This design was run with modified .lib files in place of the original ASAP7 PDK's. Gate delays, capacitances and power were changed (see the excerpt below), so these are not the results of the original ASAP7. The PDK's .lef, .gds and wire RC files are unchanged.

### config.mk
export PLATFORM = asap7
export DESIGN_NAME = dest_reg_hazard_unit_flat
export DESIGN_NICKNAME = d
export VERILOG_FILES = /design/src/rtl/dest_reg_hazard_pkg.sv /design/src/rtl/dest_reg_hazard_if.sv /design/src/rtl/dest_reg_hazard_unit_stage.sv /design/src/rtl/dest_reg_hazard_unit.sv /design/src/flat_wrapper.sv
export SDC_FILE = /design/constraint.sdc
export NUM_CORES = 1
export LEC_CHECK = 0
export ABC_AREA = 1
export BC_NLDM_LIB_FILES = /design/modified/asap7sc7p5t_AO_RVT_FF_nldm_211120.lib /design/modified/asap7sc7p5t_INVBUF_RVT_FF_nldm_220122.lib /design/modified/asap7sc7p5t_OA_RVT_FF_nldm_211120.lib /design/modified/asap7sc7p5t_SIMPLE_RVT_FF_nldm_211120.lib /design/modified/asap7sc7p5t_SEQ_RVT_FF_nldm_220123.lib
export BUFFER_PORTS_ARGS = -buffer_cell BUFx3_ASAP7_75t_R
export CAP_MARGIN = 30
export CORE_MARGIN = 1
export CORE_UTILIZATION = 42
export CORNER = BC
export CTS_CLUSTER_DIAMETER = 10
export DETAILED_ROUTE_END_ITERATION = 6
export PLACE_DENSITY = 0.73
export SLEW_MARGIN = 20
export SYNTH_ARGS = -nofsm -noshare
export SYNTH_HDL_FRONTEND = slang
export SYNTH_HIERARCHICAL = 1
export SYNTH_MINIMUM_KEEP_SIZE = 0
export SYNTH_SLANG_ARGS = --single-unit
### constraint.sdc
# times in ps, capacitances in fF
create_clock -name clk -period 485 [get_ports clk]
set_input_delay 48.5 -clock clk [delete_from_list [all_inputs] [get_ports clk]]
set_output_delay 48.5 -clock clk [all_outputs]
set_load 10 [all_outputs]
### src/rtl/dest_reg_hazard_pkg.sv
// Shared constants and stage-entry layouts for the destination-register hazard unit.
// The entry structs are sized by REG_ADDR_W; the top's ADDR_W must equal it.
package dest_reg_hazard_pkg;

    localparam int REG_ADDR_W = 5;

    localparam logic [1:0] FWD_NONE  = 2'b00;
    localparam logic [1:0] FWD_EXMEM = 2'b01;
    localparam logic [1:0] FWD_MEMWB = 2'b10;

    // valid is the MSB of every entry so a cleared entry is a bubble
    typedef struct packed {
        logic                  valid;
        logic [REG_ADDR_W-1:0] dest;
        logic                  reg_write;
        logic                  mem_read;
    } dest_entry_t;

    typedef struct packed {
        dest_entry_t           base;
        logic [REG_ADDR_W-1:0] rs;
        logic [REG_ADDR_W-1:0] rt;
        logic                  uses_rs;
        logic                  uses_rt;
    } ex_entry_t;

    localparam int DEST_ENTRY_W = $bits(dest_entry_t);
    localparam int EX_ENTRY_W   = $bits(ex_entry_t);

    // Register $0 is hard-wired, so an entry targeting it never produces a value.
    function automatic logic is_writing(input dest_entry_t e);
        return e.valid & e.reg_write & (e.dest != '0);
    endfunction

endpackage

### src/rtl/dest_reg_hazard_if.sv
// ID-stage request bundle and the hazard/forwarding/writeback responses.
// id_valid qualifies all id_* fields; while stall is high the ID side must hold them unchanged.
interface dest_reg_hazard_if #(
    parameter int ADDR_W = 5,
    parameter int CNT_W  = 16
);
    logic              id_valid;
    logic [ADDR_W-1:0] id_rs;
    logic [ADDR_W-1:0] id_rt;
    logic              id_uses_rs;
    logic              id_uses_rt;
    logic [ADDR_W-1:0] id_dest;
    logic              id_reg_write;
    logic              id_mem_read;
    logic              flush;

    logic              stall;
    logic [1:0]        fwd_a;
    logic [1:0]        fwd_b;
    logic [ADDR_W-1:0] wb_dest;
    logic              wb_we;
    logic [CNT_W-1:0]  stall_count;

    modport master (
        output id_valid, id_rs, id_rt, id_uses_rs, id_uses_rt,
               id_dest, id_reg_write, id_mem_read, flush,
        input  stall, fwd_a, fwd_b, wb_dest, wb_we, stall_count
    );

    modport slave (
        input  id_valid, id_rs, id_rt, id_uses_rs, id_uses_rt,
               id_dest, id_reg_write, id_mem_read, flush,
        output stall, fwd_a, fwd_b, wb_dest, wb_we, stall_count
    );
endinterface

### src/rtl/dest_reg_hazard_unit_stage.sv
// One pipeline entry register: async clear, load enable, and bubble insert (clears the entry).
module dest_pipe_stage #(
    parameter int W = 8
) (
    input  logic         clk,
    input  logic         rst,
    input  logic         i_load,
    input  logic         i_bubble,
    input  logic [W-1:0] i_d,
    output logic [W-1:0] o_q
);
    logic [W-1:0] r_q;

    always_ff @(posedge clk or posedge rst) begin
        if (rst) begin
            r_q <= '0;
        end else if (i_load) begin
            r_q <= i_bubble ? '0 : i_d;
        end
    end

    assign o_q = r_q;
endmodule

### src/rtl/dest_reg_hazard_unit.sv
// Tracks dest/reg_write/mem_read through EX, MEM, WB and derives the load-use stall,
// EX operand forwarding selects, register-file write port and a saturating stall counter.
module dest_reg_hazard_unit
    import dest_reg_hazard_pkg::*;
#(
    parameter int ADDR_W = REG_ADDR_W,
    parameter int CNT_W  = 16
) (
    input logic              clk,
    input logic              rst,
    dest_reg_hazard_if.slave bus
);
    logic [ADDR_W-1:0] w_id_rs;
    logic [ADDR_W-1:0] w_id_rt;
    logic [ADDR_W-1:0] w_id_dest;
    ex_entry_t         w_id_entry;
    ex_entry_t         w_ex;
    dest_entry_t       w_mem;
    dest_entry_t       w_wb;
    logic              w_ex_writing;
    logic              w_mem_writing;
    logic              w_wb_writing;
    logic              w_load_use;
    logic              w_stall;
    logic              w_ex_bubble;
    logic              w_illegal_a;
    logic              w_illegal_b;
    logic              w_unused_wb_mem_read;
    logic [CNT_W-1:0]  r_stall_count;

    assign w_id_rs   = bus.id_rs;
    assign w_id_rt   = bus.id_rt;
    assign w_id_dest = bus.id_dest;

    always_comb begin
        w_id_entry                = '0;
        w_id_entry.base.valid     = bus.id_valid;
        w_id_entry.base.dest      = w_id_dest;
        w_id_entry.base.reg_write = bus.id_reg_write;
        w_id_entry.base.mem_read  = bus.id_mem_read;
        w_id_entry.rs             = w_id_rs;
        w_id_entry.rt             = w_id_rt;
        w_id_entry.uses_rs        = bus.id_uses_rs;
        w_id_entry.uses_rt        = bus.id_uses_rt;
    end

    dest_pipe_stage #(.W(EX_ENTRY_W)) u_ex (
        .clk      (clk),
        .rst      (rst),
        .i_load   (1'b1),
        .i_bubble (w_ex_bubble),
        .i_d      (w_id_entry),
        .o_q      (w_ex)
    );

    dest_pipe_stage #(.W(DEST_ENTRY_W)) u_mem (
        .clk      (clk),
        .rst      (rst),
        .i_load   (1'b1),
        .i_bubble (1'b0),
        .i_d      (w_ex.base),
        .o_q      (w_mem)
    );

    dest_pipe_stage #(.W(DEST_ENTRY_W)) u_wb (
        .clk      (clk),
        .rst      (rst),
        .i_load   (1'b1),
        .i_bubble (1'b0),
        .i_d      (w_mem),
        .o_q      (w_wb)
    );

    assign w_ex_writing  = is_writing(w_ex.base);
    assign w_mem_writing = is_writing(w_mem);
    assign w_wb_writing  = is_writing(w_wb);

    // A load in EX has no data until the end of MEM, so a dependent in ID waits one cycle.
    assign w_load_use = bus.id_valid & w_ex_writing & w_ex.base.mem_read &
                        ((bus.id_uses_rs & (w_id_entry.rs == w_ex.base.dest)) |
                         (bus.id_uses_rt & (w_id_entry.rt == w_ex.base.dest)));
    assign w_stall     = w_load_use & ~bus.flush;
    assign w_ex_bubble = bus.flush | w_stall;

    // Youngest producer wins; a load still in MEM cannot be forwarded and selects the regfile.
    function automatic logic [1:0] fwd_sel(
        input logic                  ex_valid,
        input logic                  uses,
        input logic [REG_ADDR_W-1:0] src,
        input logic                  mem_wr,
        input logic                  mem_ld,
        input logic [REG_ADDR_W-1:0] mem_dest,
        input logic                  wb_wr,
        input logic [REG_ADDR_W-1:0] wb_dest
    );
        logic [1:0] sel;
        sel = FWD_NONE;
        if (ex_valid && uses) begin
            if (mem_wr && (mem_dest == src)) begin
                sel = mem_ld ? FWD_NONE : FWD_EXMEM;
            end else if (wb_wr && (wb_dest == src)) begin
                sel = FWD_MEMWB;
            end
        end
        return sel;
    endfunction

    assign bus.fwd_a = fwd_sel(w_ex.base.valid, w_ex.uses_rs, w_ex.rs,
                               w_mem_writing, w_mem.mem_read, w_mem.dest,
                               w_wb_writing, w_wb.dest);
    assign bus.fwd_b = fwd_sel(w_ex.base.valid, w_ex.uses_rt, w_ex.rt,
                               w_mem_writing, w_mem.mem_read, w_mem.dest,
                               w_wb_writing, w_wb.dest);

    assign w_illegal_a = w_ex.base.valid & w_ex.uses_rs & w_mem_writing &
                         w_mem.mem_read & (w_mem.dest == w_ex.rs);
    assign w_illegal_b = w_ex.base.valid & w_ex.uses_rt & w_mem_writing &
                         w_mem.mem_read & (w_mem.dest == w_ex.rt);

    a_no_mem_load_consumer: assert property (
        @(posedge clk) disable iff (rst) !(w_illegal_a | w_illegal_b)
    );

    always_ff @(posedge clk or posedge rst) begin
        if (rst) begin
            r_stall_count <= '0;
        end else if (w_stall && (r_stall_count != '1)) begin
            r_stall_count <= r_stall_count + {{(CNT_W-1){1'b0}}, 1'b1};
        end
    end

    // WB's load flag has no consumer once the value is at the register file.
    assign w_unused_wb_mem_read = w_wb.mem_read;

    assign bus.stall       = w_stall;
    assign bus.wb_dest     = w_wb.dest;
    assign bus.wb_we       = w_wb_writing;
    assign bus.stall_count = r_stall_count;
endmodule

### src/flat_wrapper.sv
// flat-port wrapper written by rule: the top's interface ports become plain ports
module dest_reg_hazard_unit_flat import dest_reg_hazard_pkg::*;
#(
    parameter int ADDR_W = REG_ADDR_W,
    parameter int CNT_W  = 16
)
  (clk, rst, bus_id_valid, bus_id_rs, bus_id_rt, bus_id_uses_rs, bus_id_uses_rt, bus_id_dest, bus_id_reg_write, bus_id_mem_read, bus_flush, bus_stall, bus_fwd_a, bus_fwd_b, bus_wb_dest, bus_wb_we, bus_stall_count);
  dest_reg_hazard_if #(.ADDR_W(ADDR_W), .CNT_W(CNT_W)) bus_i ();
  input logic clk;
  input logic rst;
  input wire logic [$bits(bus_i.id_valid)-1:0] bus_id_valid;
  input wire logic [$bits(bus_i.id_rs)-1:0] bus_id_rs;
  input wire logic [$bits(bus_i.id_rt)-1:0] bus_id_rt;
  input wire logic [$bits(bus_i.id_uses_rs)-1:0] bus_id_uses_rs;
  input wire logic [$bits(bus_i.id_uses_rt)-1:0] bus_id_uses_rt;
  input wire logic [$bits(bus_i.id_dest)-1:0] bus_id_dest;
  input wire logic [$bits(bus_i.id_reg_write)-1:0] bus_id_reg_write;
  input wire logic [$bits(bus_i.id_mem_read)-1:0] bus_id_mem_read;
  input wire logic [$bits(bus_i.flush)-1:0] bus_flush;
  output wire logic [$bits(bus_i.stall)-1:0] bus_stall;
  output wire logic [$bits(bus_i.fwd_a)-1:0] bus_fwd_a;
  output wire logic [$bits(bus_i.fwd_b)-1:0] bus_fwd_b;
  output wire logic [$bits(bus_i.wb_dest)-1:0] bus_wb_dest;
  output wire logic [$bits(bus_i.wb_we)-1:0] bus_wb_we;
  output wire logic [$bits(bus_i.stall_count)-1:0] bus_stall_count;
  assign bus_i.id_valid = bus_id_valid;
  assign bus_i.id_rs = bus_id_rs;
  assign bus_i.id_rt = bus_id_rt;
  assign bus_i.id_uses_rs = bus_id_uses_rs;
  assign bus_i.id_uses_rt = bus_id_uses_rt;
  assign bus_i.id_dest = bus_id_dest;
  assign bus_i.id_reg_write = bus_id_reg_write;
  assign bus_i.id_mem_read = bus_id_mem_read;
  assign bus_i.flush = bus_flush;
  assign bus_stall = bus_i.stall;
  assign bus_fwd_a = bus_i.fwd_a;
  assign bus_fwd_b = bus_i.fwd_b;
  assign bus_wb_dest = bus_i.wb_dest;
  assign bus_wb_we = bus_i.wb_we;
  assign bus_stall_count = bus_i.stall_count;
  dest_reg_hazard_unit #(.ADDR_W(ADDR_W), .CNT_W(CNT_W)) u_core (.clk(clk), .rst(rst), .bus(bus_i));
endmodule
### asap7_excerpts/config.mk
# Excerpt of asap7/config.mk
# A value set with ?= is a default, which the design's own settings replace.
export DONT_USE_CELLS          = *x1p*_ASAP7* *xp*_ASAP7*
export DONT_USE_CELLS          += SDF* ICG*
export IO_PLACER_H             ?= M4
export IO_PLACER_V             ?= M5
export PLACE_DENSITY ?= 0.60
export MIN_ROUTING_LAYER       ?= M2
export MIN_CLK_ROUTING_LAYER   ?= M4
export MAX_ROUTING_LAYER       ?= M7
### asap7_excerpts/tech.lef
# Excerpt of asap7/lef/asap7_tech_1x_201209.lef
LAYER M1
  TYPE ROUTING ;
  DIRECTION VERTICAL ;
  PITCH 0.036 ;
  WIDTH 0.018 ;
END M1
LAYER M2
  TYPE ROUTING ;
  DIRECTION HORIZONTAL ;
  WIDTH 0.018 ;
  PITCH 0.045 0.036 ;
END M2
LAYER M3
  TYPE ROUTING ;
  DIRECTION VERTICAL ;
  PITCH 0.036 ;
  WIDTH 0.018 ;
END M3
LAYER M4
  TYPE ROUTING ;
  DIRECTION HORIZONTAL ;
  PITCH 0.048 ;
  WIDTH 0.024 ;
END M4
LAYER M5
  TYPE ROUTING ;
  DIRECTION VERTICAL ;
  PITCH 0.048 ;
  WIDTH 0.024 ;
END M5
LAYER M6
  TYPE ROUTING ;
  DIRECTION HORIZONTAL ;
  PITCH 0.064 ;
  WIDTH 0.032 ;
END M6
LAYER M7
  TYPE ROUTING ;
  DIRECTION VERTICAL ;
  PITCH 0.064 ;
  WIDTH 0.032 ;
  TYPE ROUTING ;
  DIRECTION VERTICAL ;
END M7
# Excerpt of asap7/lef/asap7sc7p5t_28_R_1x_220121a.lef
SITE asap7sc7p5t
  CLASS CORE ;
  SIZE 0.054 BY 0.270 ;
END asap7sc7p5t
### asap7_excerpts/setRC.tcl
# Excerpt of asap7/setRC.tcl
# Resistance in kohm and capacitance in fF, per um of wire. Final timing uses extracted values instead.
set_layer_rc -layer M2 -resistance 4.62311E-02 -capacitance 1.84542E-01
set_layer_rc -layer M3 -resistance 3.63251E-02 -capacitance 1.53955E-01
set_layer_rc -layer M4 -resistance 2.03083E-02 -capacitance 1.89434E-01
set_layer_rc -layer M5 -resistance 1.93005E-02 -capacitance 1.71593E-01
set_layer_rc -layer M6 -resistance 1.18619E-02 -capacitance 1.76146E-01
set_layer_rc -layer M7 -resistance 1.25311E-02 -capacitance 1.47030E-01
set_wire_rc -signal -resistance 3.23151E-02 -capacitance 1.73323E-01
set_wire_rc -clock -resistance 5.13971E-02 -capacitance 1.44549E-01
### asap7_excerpts/modified/cells.lib
/* Modified .lib (not the original ASAP7 values) */
/* An excerpt, not the whole library; the values are the modified ones that the flow read. It holds,
   for a selection of cell families, the type with the most total area after synthesis of the first
   run. Some cells of the worst setup path after synthesis of the first run are included. Some of
   that path's arcs have their delay table, with only the index points near the path's slews and
   loads. Further tables are examples, with their first few index points only. Units and nominal
   conditions, the same in each file, are given once. Everything else is left out. */
/* /design/modified/asap7sc7p5t_AO_RVT_FF_nldm_211120.lib (modified) */
library (asap7sc7p5t_AO_RVT_FF_nldm_211120) {
  delay_model : table_lookup;
  capacitive_load_unit (1,ff);
  leakage_power_unit : "1pW";
  time_unit : "1ps";
  voltage_unit : "1V";
  input_threshold_pct_fall : 50;
  input_threshold_pct_rise : 50;
  nom_voltage : 0.77;
  output_threshold_pct_fall : 50;
  output_threshold_pct_rise : 50;
  slew_lower_threshold_pct_fall : 10;
  slew_lower_threshold_pct_rise : 10;
  slew_upper_threshold_pct_fall : 90;
  slew_upper_threshold_pct_rise : 90;
  lu_table_template (delay_template_7x7_x1) {
    variable_1 : input_net_transition;
    variable_2 : total_output_net_capacitance;
  }
  power_lut_template (power_template_7x7_x1) {
    variable_1 : input_transition_time;
    variable_2 : total_output_net_capacitance;
  }
  cell (AOI21x1_ASAP7_75t_R) {
    area : 0.11664;
    leakage_power () {
      value : 101.799;
    }
    pin (Y) {
      direction : output;
      function : "(!A1 * !B) + (!A2 * !B)";
      timing () {
        related_pin : "A2";
        timing_sense : negative_unate;
        timing_type : combinational;
        cell_rise (delay_template_7x7_x1) {
          index_1 ("20, 40");
          index_2 ("5.76, 11.52, 23.04");
          values ( \
            "19.5558, 31.4063, 54.9955", \
            "23.266, 35.3111, 58.7913" \
          );
        }
      }
      internal_power () {
        related_pin : "B";
        when : "(!A1 * !A2)";
        rise_power (power_template_7x7_x1) {
          index_1 ("5, 10, 20");
          index_2 ("0.36, 0.72");
          values ( \
            "0.396256, 0.40209", \
            "0.389587, 0.392824", \
            "0.394766, 0.395924" \
          );
        }
      }
    }
    pin (A1) {
      direction : input;
      capacitance : 1.10341;
    }
    pin (A2) {
      direction : input;
      capacitance : 0.969895;
    }
    pin (B) {
      direction : input;
      capacitance : 1.10504;
    }
  }
}
/* /design/modified/asap7sc7p5t_INVBUF_RVT_FF_nldm_220122.lib (modified) */
library (asap7sc7p5t_INVBUF_RVT_FF_nldm_211120) {
  lu_table_template (delay_template_7x7_x1) {
    variable_1 : input_net_transition;
    variable_2 : total_output_net_capacitance;
  }
  cell (BUFx12f_ASAP7_75t_R) {
    area : 0.26244;
    leakage_power () {
      value : 328.772;
    }
    pin (Y) {
      direction : output;
      function : "A";
      timing () {
        related_pin : "A";
        timing_sense : positive_unate;
        timing_type : combinational;
        cell_rise (delay_template_7x7_x1) {
          index_1 ("5, 10, 20");
          index_2 ("5.76, 11.52, 23.04");
          values ( \
            "10.8279, 12.5386, 15.4963", \
            "12.2269, 13.9338, 16.8889", \
            "14.516, 16.2426, 19.2102" \
          );
        }
      }
    }
    pin (A) {
      direction : input;
      capacitance : 1.87326;
    }
  }
  cell (INVx1_ASAP7_75t_R) {
    area : 0.04374;
    leakage_power () {
      value : 28.0499;
    }
    pin (Y) {
      direction : output;
      function : "!A";
      timing () {
        related_pin : "A";
        timing_sense : negative_unate;
        timing_type : combinational;
        cell_fall (delay_template_7x7_x1) {
          index_1 ("20, 40, 80");
          index_2 ("0.72, 1.44, 2.88");
          values ( \
            "9.07851, 12.3954, 17.5179", \
            "11.4082, 15.8804, 22.807", \
            "14.1594, 20.1605, 29.3056" \
          );
        }
      }
    }
    pin (A) {
      direction : input;
      capacitance : 0.64953;
    }
  }
}
/* /design/modified/asap7sc7p5t_OA_RVT_FF_nldm_211120.lib (modified) */
library (asap7sc7p5t_OA_RVT_FF_nldm_211120) {
  lu_table_template (delay_template_7x7_x1) {
    variable_1 : input_net_transition;
    variable_2 : total_output_net_capacitance;
  }
  cell (OAI21x1_ASAP7_75t_R) {
    area : 0.11664;
    leakage_power () {
      value : 93.4061;
    }
    pin (Y) {
      direction : output;
      function : "(!A1 * !A2) + (!B)";
      timing () {
        related_pin : "A1";
        timing_sense : negative_unate;
        timing_type : combinational;
        cell_rise (delay_template_7x7_x1) {
          index_1 ("5, 10, 20");
          index_2 ("0.72, 1.44");
          values ( \
            "11.2074, 14.0239", \
            "13.4204, 16.1926", \
            "17.1136, 20.5425" \
          );
        }
      }
    }
    pin (A1) {
      direction : input;
      capacitance : 0.855055;
    }
    pin (A2) {
      direction : input;
      capacitance : 0.744455;
    }
    pin (B) {
      direction : input;
      capacitance : 0.951434;
    }
  }
}
/* /design/modified/asap7sc7p5t_SIMPLE_RVT_FF_nldm_211120.lib (modified) */
library (asap7sc7p5t_SIMPLE_RVT_FF_nldm_250407) {
  lu_table_template (delay_template_7x7) {
    variable_1 : input_net_transition;
    variable_2 : total_output_net_capacitance;
  }
  power_lut_template (power_template_7x7) {
    variable_1 : input_transition_time;
    variable_2 : total_output_net_capacitance;
  }
  cell (AND2x2_ASAP7_75t_R) {
    area : 0.08748;
    cell_leakage_power : 94.1312;
    leakage_power () {
      value : 94.1312;
    }
    pin (Y) {
      direction : output;
      function : "(A * B)";
      timing () {
        related_pin : "A";
        timing_sense : positive_unate;
        timing_type : combinational;
        cell_rise (delay_template_7x7) {
          index_1 ("5, 10");
          index_2 ("1.44, 2.88, 5.76");
          values ( \
            "17.0054, 19.9172, 24.9401", \
            "18.1404, 21.0495, 26.0658" \
          );
        }
      }
    }
    pin (A) {
      direction : input;
      capacitance : 0.429801;
    }
    pin (B) {
      direction : input;
      capacitance : 0.438528;
    }
  }
  cell (NAND2x1_ASAP7_75t_R) {
    area : 0.08748;
    cell_leakage_power : 67.9112;
    leakage_power () {
      value : 67.9112;
    }
    pin (Y) {
      direction : output;
      function : "(!A) + (!B)";
      timing () {
        related_pin : "A";
        timing_sense : negative_unate;
        timing_type : combinational;
        cell_rise (delay_template_7x7) {
          index_1 ("5, 10");
          index_2 ("0.72, 1.44");
          values ( \
            "10.8569, 13.6601", \
            "13.1516, 15.9715" \
          );
        }
      }
    }
    pin (A) {
      direction : input;
      capacitance : 0.712127;
    }
    pin (B) {
      direction : input;
      capacitance : 0.713163;
    }
  }
  cell (NOR2x1_ASAP7_75t_R) {
    area : 0.08748;
    cell_leakage_power : 38.0745;
    leakage_power () {
      value : 38.0745;
    }
    pin (Y) {
      direction : output;
      function : "(!A * !B)";
      internal_power () {
        related_pin : "B";
        rise_power (power_template_7x7) {
          index_1 ("5, 10, 20");
          index_2 ("0.72, 1.44, 2.88");
          values ( \
            "0.740127, 0.757231, 0.770988", \
            "0.72111, 0.735294, 0.753988", \
            "0.717749, 0.724946, 0.736868" \
          );
        }
      }
    }
    pin (A) {
      direction : input;
      capacitance : 0.784397;
    }
    pin (B) {
      direction : input;
      capacitance : 0.795017;
    }
  }
  cell (NOR3x1_ASAP7_75t_R) {
    area : 0.16038;
    pin (Y) {
      direction : output;
      function : "(!A * !B * !C)";
      timing () {
        related_pin : "C";
        timing_sense : negative_unate;
        timing_type : combinational;
        cell_rise (delay_template_7x7) {
          index_1 ("10, 20");
          index_2 ("5.76, 11.52");
          values ( \
            "21.4974, 35.4027", \
            "23.3112, 37.2461" \
          );
        }
        cell_fall (delay_template_7x7) {
          index_1 ("80, 160");
          index_2 ("0.72, 1.44");
          values ( \
            "22.4981, 25.5576", \
            "30.3682, 34.2684" \
          );
        }
      }
    }
    pin (A) {
      direction : input;
      capacitance : 1.03337;
    }
    pin (B) {
      direction : input;
      capacitance : 1.00547;
    }
    pin (C) {
      direction : input;
      capacitance : 0.977184;
    }
  }
  cell (OR4x1_ASAP7_75t_R) {
    area : 0.10206;
    cell_leakage_power : 45.0715;
    leakage_power () {
      value : 45.0715;
    }
    pin (Y) {
      direction : output;
      function : "(A) + (B) + (C) + (D)";
      timing () {
        related_pin : "A";
        timing_sense : positive_unate;
        timing_type : combinational;
        cell_fall (delay_template_7x7) {
          index_1 ("10, 20");
          index_2 ("0.72, 1.44");
          values ( \
            "21.1567, 23.8339", \
            "23.672, 26.3363" \
          );
        }
      }
    }
    pin (A) {
      direction : input;
      capacitance : 0.545252;
    }
    pin (B) {
      direction : input;
      capacitance : 0.509325;
    }
    pin (C) {
      direction : input;
      capacitance : 0.508237;
    }
    pin (D) {
      direction : input;
      capacitance : 0.523268;
    }
  }
  cell (TIEHIx1_ASAP7_75t_R) {
    area : 0.04374;
    cell_leakage_power : 0.639986;
    leakage_power () {
      value : 0.639986;
    }
    pin (H) {
      direction : output;
      function : "1";
    }
  }
  cell (XOR2x2_ASAP7_75t_R) {
    area : 0.16038;
    cell_leakage_power : 99.3636;
    leakage_power () {
      value : 99.3636;
    }
    pin (Y) {
      direction : output;
      function : "(A * !B) + (!A * B)";
      timing () {
        related_pin : "A";
        timing_sense : non_unate;
        timing_type : combinational;
        cell_rise (delay_template_7x7) {
          index_1 ("5, 10, 20");
          index_2 ("1.44, 2.88, 5.76");
          values ( \
            "30.0428, 33.4051, 39.1287", \
            "31.9511, 35.3188, 41.0413", \
            "35.27, 38.6405, 44.3666" \
          );
        }
      }
    }
    pin (A) {
      direction : input;
      capacitance : 0.85641;
    }
    pin (B) {
      direction : input;
      capacitance : 0.930296;
    }
  }
}
/* /design/modified/asap7sc7p5t_SEQ_RVT_FF_nldm_220123.lib (modified) */
library (asap7sc7p5t_SEQ_RVT_FF_nldm_220123) {
  lu_table_template (delay_template_7x7) {
    variable_1 : input_net_transition;
    variable_2 : total_output_net_capacitance;
  }
  power_lut_template (passive_power_template_7x1) {
    variable_1 : input_transition_time;
  }
  cell (DFFASRHQNx1_ASAP7_75t_R) {
    area : 0.37908;
    leakage_power () {
      value : 242.152;
    }
    pin (QN) {
      direction : output;
      function : "IQN";
      timing () {
        related_pin : "CLK";
        timing_sense : non_unate;
        timing_type : rising_edge;
        cell_fall (delay_template_7x7) {
          index_1 ("5, 10");
          index_2 ("1.44, 2.88, 5.76");
          values ( \
            "50.9553, 58.9133, 71.0513", \
            "52.8922, 60.8511, 72.9854" \
          );
        }
      }
    }
    pin (CLK) {
      direction : input;
      capacitance : 0.352206;
      internal_power () {
        when : "(!D * !RESETN * !SETN * !QN)";
        rise_power (passive_power_template_7x1) {
          index_1 ("5, 10, 20");
          values ( \
            "0.41478, 0.408778, 0.402965" \
          );
        }
      }
    }
    pin (D) {
      direction : input;
      capacitance : 0.4364;
    }
    pin (RESETN) {
      direction : input;
      capacitance : 0.562036;
    }
    pin (SETN) {
      direction : input;
      capacitance : 0.815122;
    }
    ff (IQN,IQNN) {
      clear : "!SETN";
      clocked_on : "CLK";
      next_state : "!D";
      preset : "!RESETN";
    }
  }
}
Results with the modified .lib:
Word-level counts from Yosys, hierarchy flattened. Index checks and enable logic that the tools add are counted.

Flip-flop bits (word level): 52. Bits of input ports: 23. Logic and storage cells: 45. Output and inout port bits: 27.

Add/sub/neg operators: 1. Eq/ne operators: 7. Bitwise logic cells: 15. Muxes and demuxes: 8. Reduce and logical (&&, ||, !) cells: 10.

Operators by type and width (count): $eq A5 B5 Y1 (6); $mux W20 (1); $add A16 B1 Y16 const B (1); $ne A16 B16 Y1 const B (1); $reduce_bool A5 Y1 (3); $and A1 B1 Y1 (12); $mux W2 (6); $logic_and A1 B1 Y1 (7); $or A1 B1 Y1 (2); $mux W1 (1); $not A1 Y1 (1).

Longest topological paths before layout. Gate-level depths: netlist of the first run.

Depth after elaboration: 8. Gate-level depth with buffers: 12. Gate-level depth less buffers: 11.

By module. Netlist of the first run, hierarchy kept.

Modules (own cells, without submodules): dest_reg_hazard_unit (instances 1, cells each 222, area an instance 27.746 um^2); dest_pipe_stage at u_core.u_ex (instances 1, cells each 88, area an instance 13.005 um^2); dest_pipe_stage at u_core.u_mem ... (instances 2, cells each 37, area an instance 5.497 um^2).

Least setup slack after synthesis of the first run. Ideal clock, no wire load.

Path kind: register to output. Start: register u_core.u_wb.r_q[6] (netlist: u_core/u_wb/o_q[6]). End: output port bus_fwd_b[1]. Stages on the path, launching flop included: 7. Slack: 207.4 ps. Data required time: 436.5 ps. Arrival time: 229.1 ps. Cell sequence: DFFASRHQNx1 INVx1 NOR3x1 AOI21x1 INVx1 OR4x1 NOR3x1.

Word-level cells in the longest chain between the ends: 6.

Ends and longest elaborated chain: from (decl) (line dest_reg_hazard_unit_stage.sv:12) `logic [W-1:0] r_q;`; from (signal assigned) (line dest_reg_hazard_unit_stage.sv:18) `r_q <= i_bubble ? '0 : i_d;`; $reduce_bool A5 Y1 (line dest_reg_hazard_pkg.sv:32) `return e.valid & e.reg_write & (e.dest != '0);`; $and A1 B1 Y1 (line dest_reg_hazard_pkg.sv:32); net bus_wb_we (line flat_wrapper.sv:24) `output wire logic [$bits(bus_i.wb_we)-1:0] bus_wb_we;`; $logic_and A1 B1 Y1 (line dest_reg_hazard_unit.sv:101) `end else if (wb_wr && (wb_dest == src)) begin`; $mux W2 (line dest_reg_hazard_unit.sv:101); $mux W2 (line dest_reg_hazard_unit.sv:99) `if (mem_wr && (mem_dest == src)) begin`; $mux W2 (line dest_reg_hazard_unit.sv:98) `if (ex_valid && uses) begin`; to (decl) (line flat_wrapper.sv:22) `output wire logic [$bits(bus_i.fwd_b)-1:0] bus_fwd_b;`.

The timed path passes the listed nets, and every way through them passes these cells.

Worst setup path in the final report of the first run.
Start: register u_core.u_ex.r_q[14] (netlist: u_core/u_ex/o_q[14]). End: output port bus_stall.

Word-level cells in the longest chain between the ends: 6.

Ends and longest elaborated chain: from (decl) (line dest_reg_hazard_unit_stage.sv:12); from (signal assigned) (line dest_reg_hazard_unit_stage.sv:18); $reduce_bool A5 Y1 (line dest_reg_hazard_pkg.sv:32); $and A1 B1 Y1 (line dest_reg_hazard_pkg.sv:32); $and A1 B1 Y1 (2 in a row) (line dest_reg_hazard_unit.sv:79) `assign w_load_use = bus.id_valid & w_ex_writing & w_ex.base.mem_read &`; $and A1 B1 Y1 (*) (line dest_reg_hazard_unit.sv:79); $and A1 B1 Y1 (*) (line dest_reg_hazard_unit.sv:82) `assign w_stall = w_load_use & ~bus.flush;`; to (decl) (line flat_wrapper.sv:20) `output wire logic [$bits(bus_i.stall)-1:0] bus_stall;`.

Mark *: on every way between the ends. The rest lies on a longest branch, timed or not.

Cells and area after synthesis of the first run, for the excerpt's cell types.
Cells by type: DFFASRHQNx1 (count 52, area 19.712 um^2); NOR2x1 (count 64, area 5.599 um^2); AOI21x1 (count 37, area 4.316 um^2); XOR2x2 (count 25, area 4.010 um^2); INVx1 (count 80, area 3.499 um^2); BUFx12f (count 4, area 1.050 um^2); OR4x1 (count 8, area 0.816 um^2); NOR3x1 (count 5, area 0.802 um^2); NAND2x1 (count 9, area 0.787 um^2); AND2x2 (count 6, area 0.525 um^2); OAI21x1 (count 3, area 0.350 um^2); TIEHIx1 (count 4, area 0.175 um^2); other types (20) (count 87, area 10.104 um^2); total (count 384, area 51.744 um^2).

Slew, load and delay along the worst setup path after synthesis of the first run. Ideal clock, no wire load.

Path kind: register to output. Launch clock arrival: 0.0 ps.

Arcs: DFFASRHQNx1 (timing arc CLK to QN, edges rise to fall, input transition 0.0 ps, fanout 2, output load 1.44 fF, arc delay 49.0 ps); INVx1 (timing arc A to Y, edges fall to rise, input transition 24.0 ps, fanout 4, output load 12.80 fF, arc delay 53.1 ps); NOR3x1 (timing arc C to Y, edges rise to fall, input transition 95.2 ps, fanout 1, output load 0.97 fF, arc delay 25.1 ps); AOI21x1 (timing arc A2 to Y, edges fall to rise, input transition 26.7 ps, fanout 2, output load 10.65 fF, arc delay 30.9 ps); INVx1 (timing arc A to Y, edges rise to fall, input transition 54.1 ps, fanout 2, output load 1.05 fF, arc delay 14.7 ps); OR4x1 (timing arc A to Y, edges fall to fall, input transition 19.2 ps, fanout 1, output load 0.98 fF, arc delay 24.4 ps); NOR3x1 (timing arc C to Y, edges fall to rise, input transition 10.5 ps, fanout 1, output load 10.00 fF, arc delay 31.8 ps).

Arrival time: 229.1 ps. Data required time: 436.5 ps. Slack: 207.4 ps.

Results with the modified .lib:
==> results of run 1 <==
-- layout make-up --
class | instances | area share, %
timing repair buffer | 49 | 7.18
sequential | 51 | 32.4
tie | 58 | 4.25
tap | 80 | 3.91
multi-input combinational | 226 | 43.0
inverter | 89 | 7.18
clock inverter | 1 | 0.0977
clock buffer | 7 | 1.98
-- stage by stage --
stage / cells / setup WS, ps / hold WS [ps] / utilization, % / instance area [um2]
2_1_floorplan: 433 / 207 / 41.9 / - / 53.5
3_3_place_gp: 553 / 231 / 52.7 / 49.4 / 58.5
3_5_place_dp: 553 / 228 / 54.1 / 49.4 / 58.5
4_1_cts: 561 / 188 / 9.74 / 50.4 / 59.7
5_1_grt: 561 / 177 / 11.4 / 50.4 / 59.7
6_report: 561 / 188 / 9.67 / 50.4 / 59.7
-- per-layer routing --
| layer | vias up | share of wire [%] | global-route usage, % |
|---|---|---|---|
| M1 | 1296 | - | - |
| M5 | 0 | 4.2 | 2.14 |
| M7 | - | 0 | 0 |
| M3 | 139 | 50 | 13.4 |
| M2 | 1708 | 39 | 14.8 |
| M6 | 0 | 0 | 0 |
| M4 | 37 | 7.2 | 1.83 |
-- how the worst min path moves through the flow --
| stage | end | slack (ps) | depth (start not counted) |
|---|---|---|---|
| after global routing | u_core/u_wb/o_q[7] | 11 | 2 |
| final | u_core/u_wb/o_q[7] | 10 | 2 |
| after floorplan | u_core/u_mem/o_q[0] | 42 | 1 |
| after CTS | u_core/u_wb/o_q[1] | 10 | 2 |
| after detailed placement | u_core/bus.stall_count[14] | 54 | 1 |
| after global placement | u_core/bus.stall_count[14] | 53 | 1 |
-- registers in the layout (all words and copies together), names as in the netlist --
register / flops
u_core/u_ex/o_q: 20
u_core/u_mem/o_q: 8
u_core/bus.stall_count: 16
u_core/u_wb/o_q: 7
-- layout by cell type (no fill, tap or decap), types with 6 or more instances in the layout --
cell type and count:
NAND2x1 9, TIEHIx1 56, AO21x2 36, NOR2x1 63, NOR2x2 9, AND2x2 6, INVx1 79, DFFASRHQNx1 51
OR4x1 8, AOI21x1 37, BUFx3 49, XOR2x2 25
-- power breakdown --
group / switching (mW) / total [mW] / leakage (nW) / internal, mW
Clock: 0.0398 / 0.116 / 0.699 / 0.0765
Combinational: 0.0411 / 0.0859 / 22.4 / 0.0448
Sequential: 0.00579 / 0.144 / 6.80 / 0.138
Total: 0.0867 / 0.346 / 29.9 / 0.259
-- worst max-delay path, cell delays in order, from the launching register on --
cell	delay [ps]
DFFASRHQNx1	56
INVx1	26
INVx1	20
AND4x1	30
AOI21x1	8
INVx1	12
NOR2x2	26
BUFx3	29
==> parameters.txt, run 1 <==
Parameter                              Value

Pwr
  Maximum ir drop on the vdd rail    2840 uV
  Leakage power summed over all cells    29.9 nW
  Power density over the cells    5790 nW/um2
  Total power consumption of the routed design    0.346 mW

Setup path
  Critical Path Start Type    register
  Arr. time, crit path    249 ps
  Depth of the most critical reg-to-reg path    9
  Crit. Startpoint    u_core/u_ex/o_q[14]
  Category of the worst setup path capture point    output port
  R2r endpoint    u_core/u_ex/o_q[5]
  Required time reported for the critical path endpoint    437 ps
  Crit Path Category    reg2out
  Worst reg2reg startpoint    u_core/u_ex/o_q[14]
  CP max FO    17
  R2R setup slack    223 ps
  End of the critical path    bus_stall

Timing
  Final number of hold-violating endpoints    0
  Max Clock Skew    between 2 and 2.5 ps
  Actual slew at the worst max-slew pin    between 100 and 150 ps
  Fin Setup TNS    0 ps
  Rel. slew slack    62.7%
  Slew Viols, Final    0
  Ratio of final minimum period to clock period    61.3%
  Maximum frequency from static timing analysis    approximately 3400 MHz
  Setup repair after global routing missed its margin    false
  Number of failing setup endpoints in the final timing report    0
  Clock period minus worst slack    297 ps

Cells and area
  Final antenna diode count    0
  Area occupied by registers    19.3 um2
  Number of nets in the layout    between 500 and 600
  Multi-input logic area    around 26 um2
  Number of filler instances in the final layout    ~600
  Fraction of final layout cells with drive strength greater than 1    32.0%
  Layout overhead on the synthesized area    16.8%

Floorplan
  Die Area    about 170 um2
  Chip height    between 10 and 15 um
  I/O pin count    50
  Site Rows    40
  Area of the core    around 120 um2
  DIE WIDTH    13.0 um
  Starting utilization of the core area    43.2%

CTS
  Setup Fix Bufs, Post-CTS    0
  Total clock buffers created by CTS    5
  Number of clock sinks    51
  Maximum clock insertion buffer count    2
  Post-cts resize count    0
  Clock network latency to the later pin of the worst-skew pair    roughly 38 ps
  Clock tree root driver cell    BUFx4
  Max H-tree Level    2
  Reg clk slew, reported paths    17 ps
  Number of buffers inserted by hold repair at cts    0
  CTS tree    built

Drt
  Average wire length per cell after detail routing    roughly 1.5 um
  Antenna-violating nets left    0
  DRC violations left    0
  Number of vias after detailed routing    3,180
  Iteration-0 DRC count of the detailed router    80
  Detailed-router iteration count before antenna repair    2
  M2 Routed Length    about 330 um
  Detail Route M4 WL    61 um
  Detailed-route vias per instance    around 5.7
  Total Wirelength    848 um
  Detail Route M3 WL    421 um

Placed design
  Number of buffers added on ports    49
  Half-perimeter wire length after detailed placement    701 um
  Global placement routability congestion    around 0.55

Yosys
  Synth Area per Inst    roughly 0.13 um2
  Post-synthesis cell area    51.1 um2
  Number of synthesis warnings    36
  Synthesized instance count    380

GRT
  Vias in the first global route    3,128
  GRT overflow    0
  Global-route usage over all layers    between 6 and 7%
  Global-route wire length before repair    1.45 mm
  Maximum number of pins on one net before global-route repair    21

Run
  Max-cap violations    0

Min path
  Classification of the worst-slack hold path    in2async

Run status
  Run status    finished, final reports clean
No activity file was read; power rests on OpenSTA's default activity.
==> run 2, diff against run 1 <==
clock period = 290 ps   (was 485 ps; I/O delays follow)
Results with the modified .lib:
==> run 2 against run 1 <==
Net effect: sequential cell count unchanged; highest routed layer unchanged; global-route usage grew 0.14 points; non-clock buffer count is 22 higher; largest power group unchanged; utilization up 0.91 points; wire length is 3.8% higher; critical path type unchanged; combinational power rose by 76%.
==> parameters.txt, run 2 (synthesis results as in run 1) <==
Parameter                              Value

Run status
  Run status    finished, final reports clean

Setup path
  Arr. time, crit path    249 ps (about the same)
  Slowest cell delay on critical path    55 ps (about the same)
  Critical Path, Cell by Cell    INVx1, INVx1, AND4x1, AOI21x1, INVx1, NOR2x2, BUFx3, BUFx3
  Crit Path Category    reg2out
  CP max FO    16 (-1)
  Category of the worst setup path capture point    output port
  Most common cell on crit path    INVx1
  Critical path's slowest cell    DFFASRHQNx1
  Required time reported for the critical path endpoint    261 ps (-175 ps)
  Critical Path Start Type    register

Timing
  Maximum frequency from static timing analysis    3590 MHz
  Clock period minus worst slack    278 ps
  Setup repair after global routing missed its margin    false
  Number of failing setup endpoints in the final timing report    0 (unchanged)
  Hold_ws    1.13 ps (-8.54 ps)
  Final number of hold-violating endpoints    0 (unchanged)
  Max Clock Skew    2.57 ps (+0.0839 ps)
  Actual slew at the worst max-slew pin    115 ps (-3.82 ps)
  Slew Viols, Final    0 (unchanged)
  Rel. slew slack    63.9% (+1.2 points)
  Ratio of final minimum period to clock period    a little over nine tenths
  Fin Setup TNS    0 ps (unchanged)

CTS
  Clock tree root driver cell    BUFx4
  CTS tree    built
  Maximum clock insertion buffer count    2 (unchanged)
  Reg clk slew, reported paths    18 ps (about the same)
  Total clock buffers created by CTS    5 (unchanged)
  Number of clock sinks    51 (unchanged)
  Max H-tree Level    2 (unchanged)
  Clock network latency to the later pin of the worst-skew pair    39 ps (about the same)
  Post-cts resize count    0 (unchanged)

Pwr
  Internal portion of total power    0.362 mW (+40%)
  Switching part of the total power    29.2% (+4.1 points)
  Proportion of power drawn by the clock network    23.6% (-10 points)
  Total power consumption of the routed design    0.511 mW (+48%)
  Net switching power    0.149 mW (+72%)
  Power density over the cells    8410 nW/um2 (+45%)
  Sequential cell fraction of total power    46.9% (+5.4 points)
  Logic gate share of total power    29.5% (+4.7 points)
  Maximum ir drop on the vdd rail    3710 uV (+31%)
  Leakage power summed over all cells    30.1 nW (+0.94%)

Cells and area
  Flip-flop count of the largest register, all copies and words added    20 (unchanged)
  Final antenna diode count    0 (unchanged)
  Fraction of final layout cells with drive strength greater than 1    35.0% (+3.0 points)
  Layout overhead on the synthesized area    18.9%
  Commonest non-fill, non-tap cell in the layout    INVx1
  Design area    60.8 um2 (+1.8%)
  Leading cell types in the layout, fill and taps excluded    INVx1 (79), NOR2x1 (63), TIEHIx1 (56), DFFASRHQNx1 (51), BUFx3 (50)
  Number of nets in the layout    525 (+4.4%)

GRT
  Vias in the first global route    3,256 (+4.1%)
  Global-route usage over all layers    6.73% (+0.14 points)
  Maximum number of pins on one net before global-route repair    21 (unchanged)
  GRT overflow    0 (unchanged)
  Global-route wire length before repair    1.48 mm (+1.7%)

Floorplan
  DIE WIDTH    13.0 um (unchanged)
  Die Area    170 um2 (unchanged)
  Site Rows    40 (unchanged)
  Starting utilization of the core area    43.2% (unchanged)
  Area of the core    118 um2 (unchanged)
  Chip height    13.0 um (unchanged)
  I/O pin count    50 (unchanged)

Placed design
  Global placement routability congestion    0.543 (-1.6%)
  Half-perimeter wire length after detailed placement    717 um (+2.3%)
  Number of buffers added on ports    49 (unchanged)
  Standard cell area after detailed placement    58.6 um2 (+0.15%)

Drt
  DRC violations left    0 (unchanged)
  M2 Routed Length    327 um (-0.30%)
  Iteration-0 DRC count of the detailed router    108 (+35%)
  Average wire length per cell after detail routing    1.51 um (-0.14%)
  Detailed-router iteration count before antenna repair    2 (unchanged)
  Total Wirelength    880 um (+3.8%)
  Detailed-route vias per instance    5.79 (+2.1%)
  Antenna-violating nets left    0 (unchanged)
  Number of vias after detailed routing    3,374 (+6.1%)
  Detail Route M4 WL    68 um (+11%)
  Detail Route M3 WL    442 um (+5.0%)

Run
  Max-cap violations    0 (unchanged)

Min path
  Classification of the worst-slack hold path    in2async
-- run 2: cell types whose count changed in the layout (fill, tap and decap cells not counted) --
cell    delta
BUFx12     -1
INVx2      +1
BUFx2     +21
INVx3      +1
BUFx3      +1
BUFx24     -1
-- run 2: final cells by class --
cell class | instances | area [um2]
Clock buffer | 5 | 0.510
Tie cell | 58 | 2.54
Sequential cell | 51 | 19.3
Fill cell | 654 | 57.6
Inverter | 89 | 4.29
Tap cell | 80 | 2.33
Multi-Input combinational cell | 226 | 25.7
Clock inverter | 3 | 0.190
Timing Repair Buffer | 71 | 5.90
-- run 2: final timing paths --
path / start / end / slack, ps / cells past startpoint
min in group clk: bus_id_mem_read / u_core/u_ex/o_q[12] / 6 / 3
min: rst / u_core/u_wb/o_q[4] / 1 / 3
max in group asynchronous: rst / u_core/u_ex/o_q[6] / 246 / 3
min reg2reg: u_core/bus.stall_count[15] / u_core/bus.stall_count[14] / 52 / 1
max reg2reg: u_core/u_ex/o_q[17] / u_core/bus.stall_count[6] / 58 / 9
max: u_core/u_ex/o_q[14] / bus_stall / 12 / 8
-- run 2: per-stage QoR --
stage,cells,setup slack (ps),utilization [%]
after detailed placement,554,56.5,49.5
final,583,11.8,51.3
after global routing,583,0.229,51.3
after CTS,583,11.6,51.3
after floorplan,433,31.9,-
after global placement,554,59.5,49.5
-- run 2: power by group through the flow --
| stage | registers (mW) | logic, mW | clock network [mW] |
|---|---|---|---|
| floorplan | 0.244 | 0.125 | 0 |
| global placement | 0.245 | 0.142 | 0 |
| detailed placement | 0.246 | 0.143 | 0 |
| CTS | 0.240 | 0.150 | 0.123 |
| global route | 0.240 | 0.158 | 0.129 |
| finish | 0.240 | 0.151 | 0.121 |
-- run 2: layer usage --
layer	share of wire (%)	vias up	GRT usage (%)
M7	0	-	0
M6	0	0	0
M5	4.5	0	2.46
M4	7.7	39	1.69
M3	50	151	14.1
M2	37	1844	14.6
M1	-	1340	-
-- run 2: critical path: cells and delay by family, from the launching register on --
kind | cells | cell delay [ps]
buf+inv | 5 | 104
compound gates | 1 | 8
flops | 1 | 55
simple gates | 2 | 39
-- run 2: repair_timing --
item | 4_1_cts | 5_1_grt
setup buffers | 0 | 0
hold buffers | 21 | 0
setup endpoints to repair | 0 | 0
endpoints found under the hold margin | 35 | 0
==> run 3, diff against run 2 <==
REMOVE_ABC_BUFFERS = 1   (was not set)
Results with the modified .lib:
==> run 3 against run 2 <==
Net effect: fmax increased by 0.40%; wire length increased by 2.0%; clock-buffer cell count rose by 1; cell count fell by 0.17%; register-to-register slack about the same; first-iteration DRC count fell by 55%.
==> parameters.txt, run 3 (synthesis results as in run 1) <==
Parameter                              Value

Run status
  Run status    finished, final reports clean

Timing
  Maximum frequency from static timing analysis    3610 MHz (+0.40%)
  Rel. slew slack    64.4% (+0.46 points)
  Actual slew at the worst max-slew pin    114 ps (-1.46 ps)
  Clock period minus worst slack    277 ps (-1.11 ps)
  Final number of hold-violating endpoints    0 (unchanged)
  Hold_ws    3.96 ps (+2.83 ps)
  Max Clock Skew    2.49 ps (-0.0786 ps)
  Ratio of final minimum period to clock period    95.5% (-0.38 points)
  Number of failing setup endpoints in the final timing report    0 (unchanged)
  Worst path setup slack after routing    12.9 ps (+1.11 ps)
  Setup repair after global routing missed its margin    false
  Slew Viols, Final    0 (unchanged)
  Fin Setup TNS    0 ps (unchanged)

Floorplan
  Site Rows    40 (unchanged)
  Die Area    170 um2 (unchanged)
  Starting utilization of the core area    43.2% (unchanged)
  Area of the core    118 um2 (unchanged)
  DIE WIDTH    13.0 um (unchanged)
  Chip height    13.0 um (unchanged)
  I/O pin count    50 (unchanged)

Setup path
  Most common cell on crit path    INVx1
  R2R setup slack    59 ps (about the same)
  Worst reg2reg startpoint    u_core/u_ex/o_q[14]
  Required time reported for the critical path endpoint    261 ps (about the same)
  Depth of the most critical reg-to-reg path    9 (unchanged)
  CP max FO    16 (unchanged)
  Critical Path Start Type    register
  Critical path's slowest cell    DFFASRHQNx1
  Category of the worst setup path capture point    output port
  R2r endpoint    u_core/u_ex/o_q[6]
  Total buffers and inverters traversed by the critical path    5 (unchanged)
  Critical Path, Cell by Cell    INVx1, INVx1, AND4x1, AOI21x1, INVx1, NOR2x2, BUFx3, BUFx3
  Arr. time, crit path    248 ps (about the same)
  Crit path max-delay family    buffers and inverters
  Slowest cell delay on critical path    55 ps (about the same)
  Crit Path Category    reg2out

Cells and area
  Layout overhead on the synthesized area    18.8% (about the same)
  Flip-flop count of the largest register, all copies and words added    20 (unchanged)
  Number of nets in the layout    525 (unchanged)
  Number of filler instances in the final layout    618 (-5.5%)
  Design area    60.7 um2 (about the same)
  Post-layout utilization of the core    51.3% (about the same)
  Final antenna diode count    0 (unchanged)
  Commonest non-fill, non-tap cell in the layout    INVx1
  Leading cell types in the layout, fill and taps excluded    INVx1 (79), NOR2x1 (63), TIEHIx1 (56), DFFASRHQNx1 (51), BUFx3 (50)
  Fraction of final layout cells with drive strength greater than 1    34.9% (-0.13 points)

Run
  Max-cap violations    0 (unchanged)

CTS
  Clock network latency to the later pin of the worst-skew pair    37 ps (about the same)
  Number of clock sinks    51 (unchanged)
  CTS tree    built
  Setup Fix Bufs, Post-CTS    0 (unchanged)
  Clock tree root driver cell    BUFx4
  Maximum clock insertion buffer count    2 (unchanged)
  Post-cts resize count    0 (unchanged)
  Total clock buffers created by CTS    5 (unchanged)
  Max H-tree Level    2 (unchanged)
  Reg clk slew, reported paths    15 ps (-3 ps)
  Number of buffers inserted by hold repair at cts    21 (unchanged)

GRT
  GRT overflow    0 (unchanged)
  Global-route usage over all layers    6.86% (+0.13 points)
  Global-route wire length before repair    1.51 mm (+2.2%)
  Maximum number of pins on one net before global-route repair    21 (unchanged)
  Vias in the first global route    3,318 (+1.9%)

Drt
  Iteration-0 DRC count of the detailed router    49 (-55%)
  Number of vias after detailed routing    3,321 (-1.6%)
  Detailed-router iteration count before antenna repair    4 (+2)
  Average wire length per cell after detail routing    1.54 um (+2.2%)
  DRC violations left    0 (unchanged)
  Detailed-route vias per instance    5.71 (-1.4%)
  Total Wirelength    898 um (+2.0%)
  Antenna-violating nets left    0 (unchanged)

Placed design
  Worst Setup Slack post-DPL    56.9 ps (+0.412 ps)
  Number of buffers added on ports    49 (unchanged)
  Standard cell area after detailed placement    58.6 um2 (unchanged)
  Half-perimeter wire length after detailed placement    729 um (+1.8%)
  Global placement routability congestion    0.554 (+2.0%)

Pwr
  Power density over the cells    8350 nW/um2 (-0.73%)
  Leakage power summed over all cells    30.1 nW (-0.14%)
  Maximum ir drop on the vdd rail    3360 uV (-9.3%)

Min path
  Classification of the worst-slack hold path    in2async
run 3: cell types whose count changed in the layout (fill, tap and decap cells not counted), sizes merged:
cell,delta
INV,-2
BUF,+1
run 3: worst register-to-register path, stage delays in order, from the launching register on:
cell	delay (ps)
DFFASRHQNx1	55
INVx1	25
INVx1	20
AND4x1	30
AOI21x1	8
INVx1	12
NOR2x2	9
OR2x2	16
NOR2x2	22
AO21x2	19
run 3: worst max path at each step:
| stage | startpoint | endpoint | slack (ps) | cells past startpoint |
|---|---|---|---|---|
| after global routing | u_core/u_ex/o_q[14] | bus_stall | 3 | 8 |
| after global placement | u_core/u_ex/o_q[14] | bus_stall | 60 | 8 |
| after CTS | u_core/u_ex/o_q[14] | bus_stall | 14 | 8 |
| after floorplan | u_core/u_wb/o_q[6] | bus_fwd_b[1] | 32 | 6 |
| after detailed placement | u_core/u_ex/o_q[14] | bus_stall | 57 | 8 |
| final | u_core/u_ex/o_q[14] | bus_stall | 13 | 8 |
run 3: area by class of cell:
type / count / area, um2 / share of cell area [%]
clock buffers: 6 / 0.583 / 0.960
clock inverters: 1 / 0.0583 / 0.0960
inverters: 89 / 4.29 / 7.06
multi-input cells: 226 / 25.7 / 42.3
flip-flops and latches: 51 / 19.3 / 31.8
well taps: 80 / 2.33 / 3.84
tie cells: 58 / 2.54 / 4.18
repair buffers: 71 / 5.90 / 9.72
run 3: power breakdown:
part | leakage, nW | internal [mW] | switching [mW]
sequential | 6.80 | 0.231 | 0.00955
clock | 0.295 | 0.0538 | 0.0620
combinational | 23.0 | 0.0803 | 0.0705
run 3: routing by layer:
layer	track usage (%)	wire, um
M2	15.4	341
M3	14.3	447
M4	1.55	71
M5	2.31	37
M6	0	0
M7	0	0
run 3: metrics by stage:
step                instances  total power [mW]
finish                    582             0.507
CTS                       582             0.510
global placement          554             0.388
detailed placement        554             0.389
floorplan                 424             0.363
global route              582             0.526
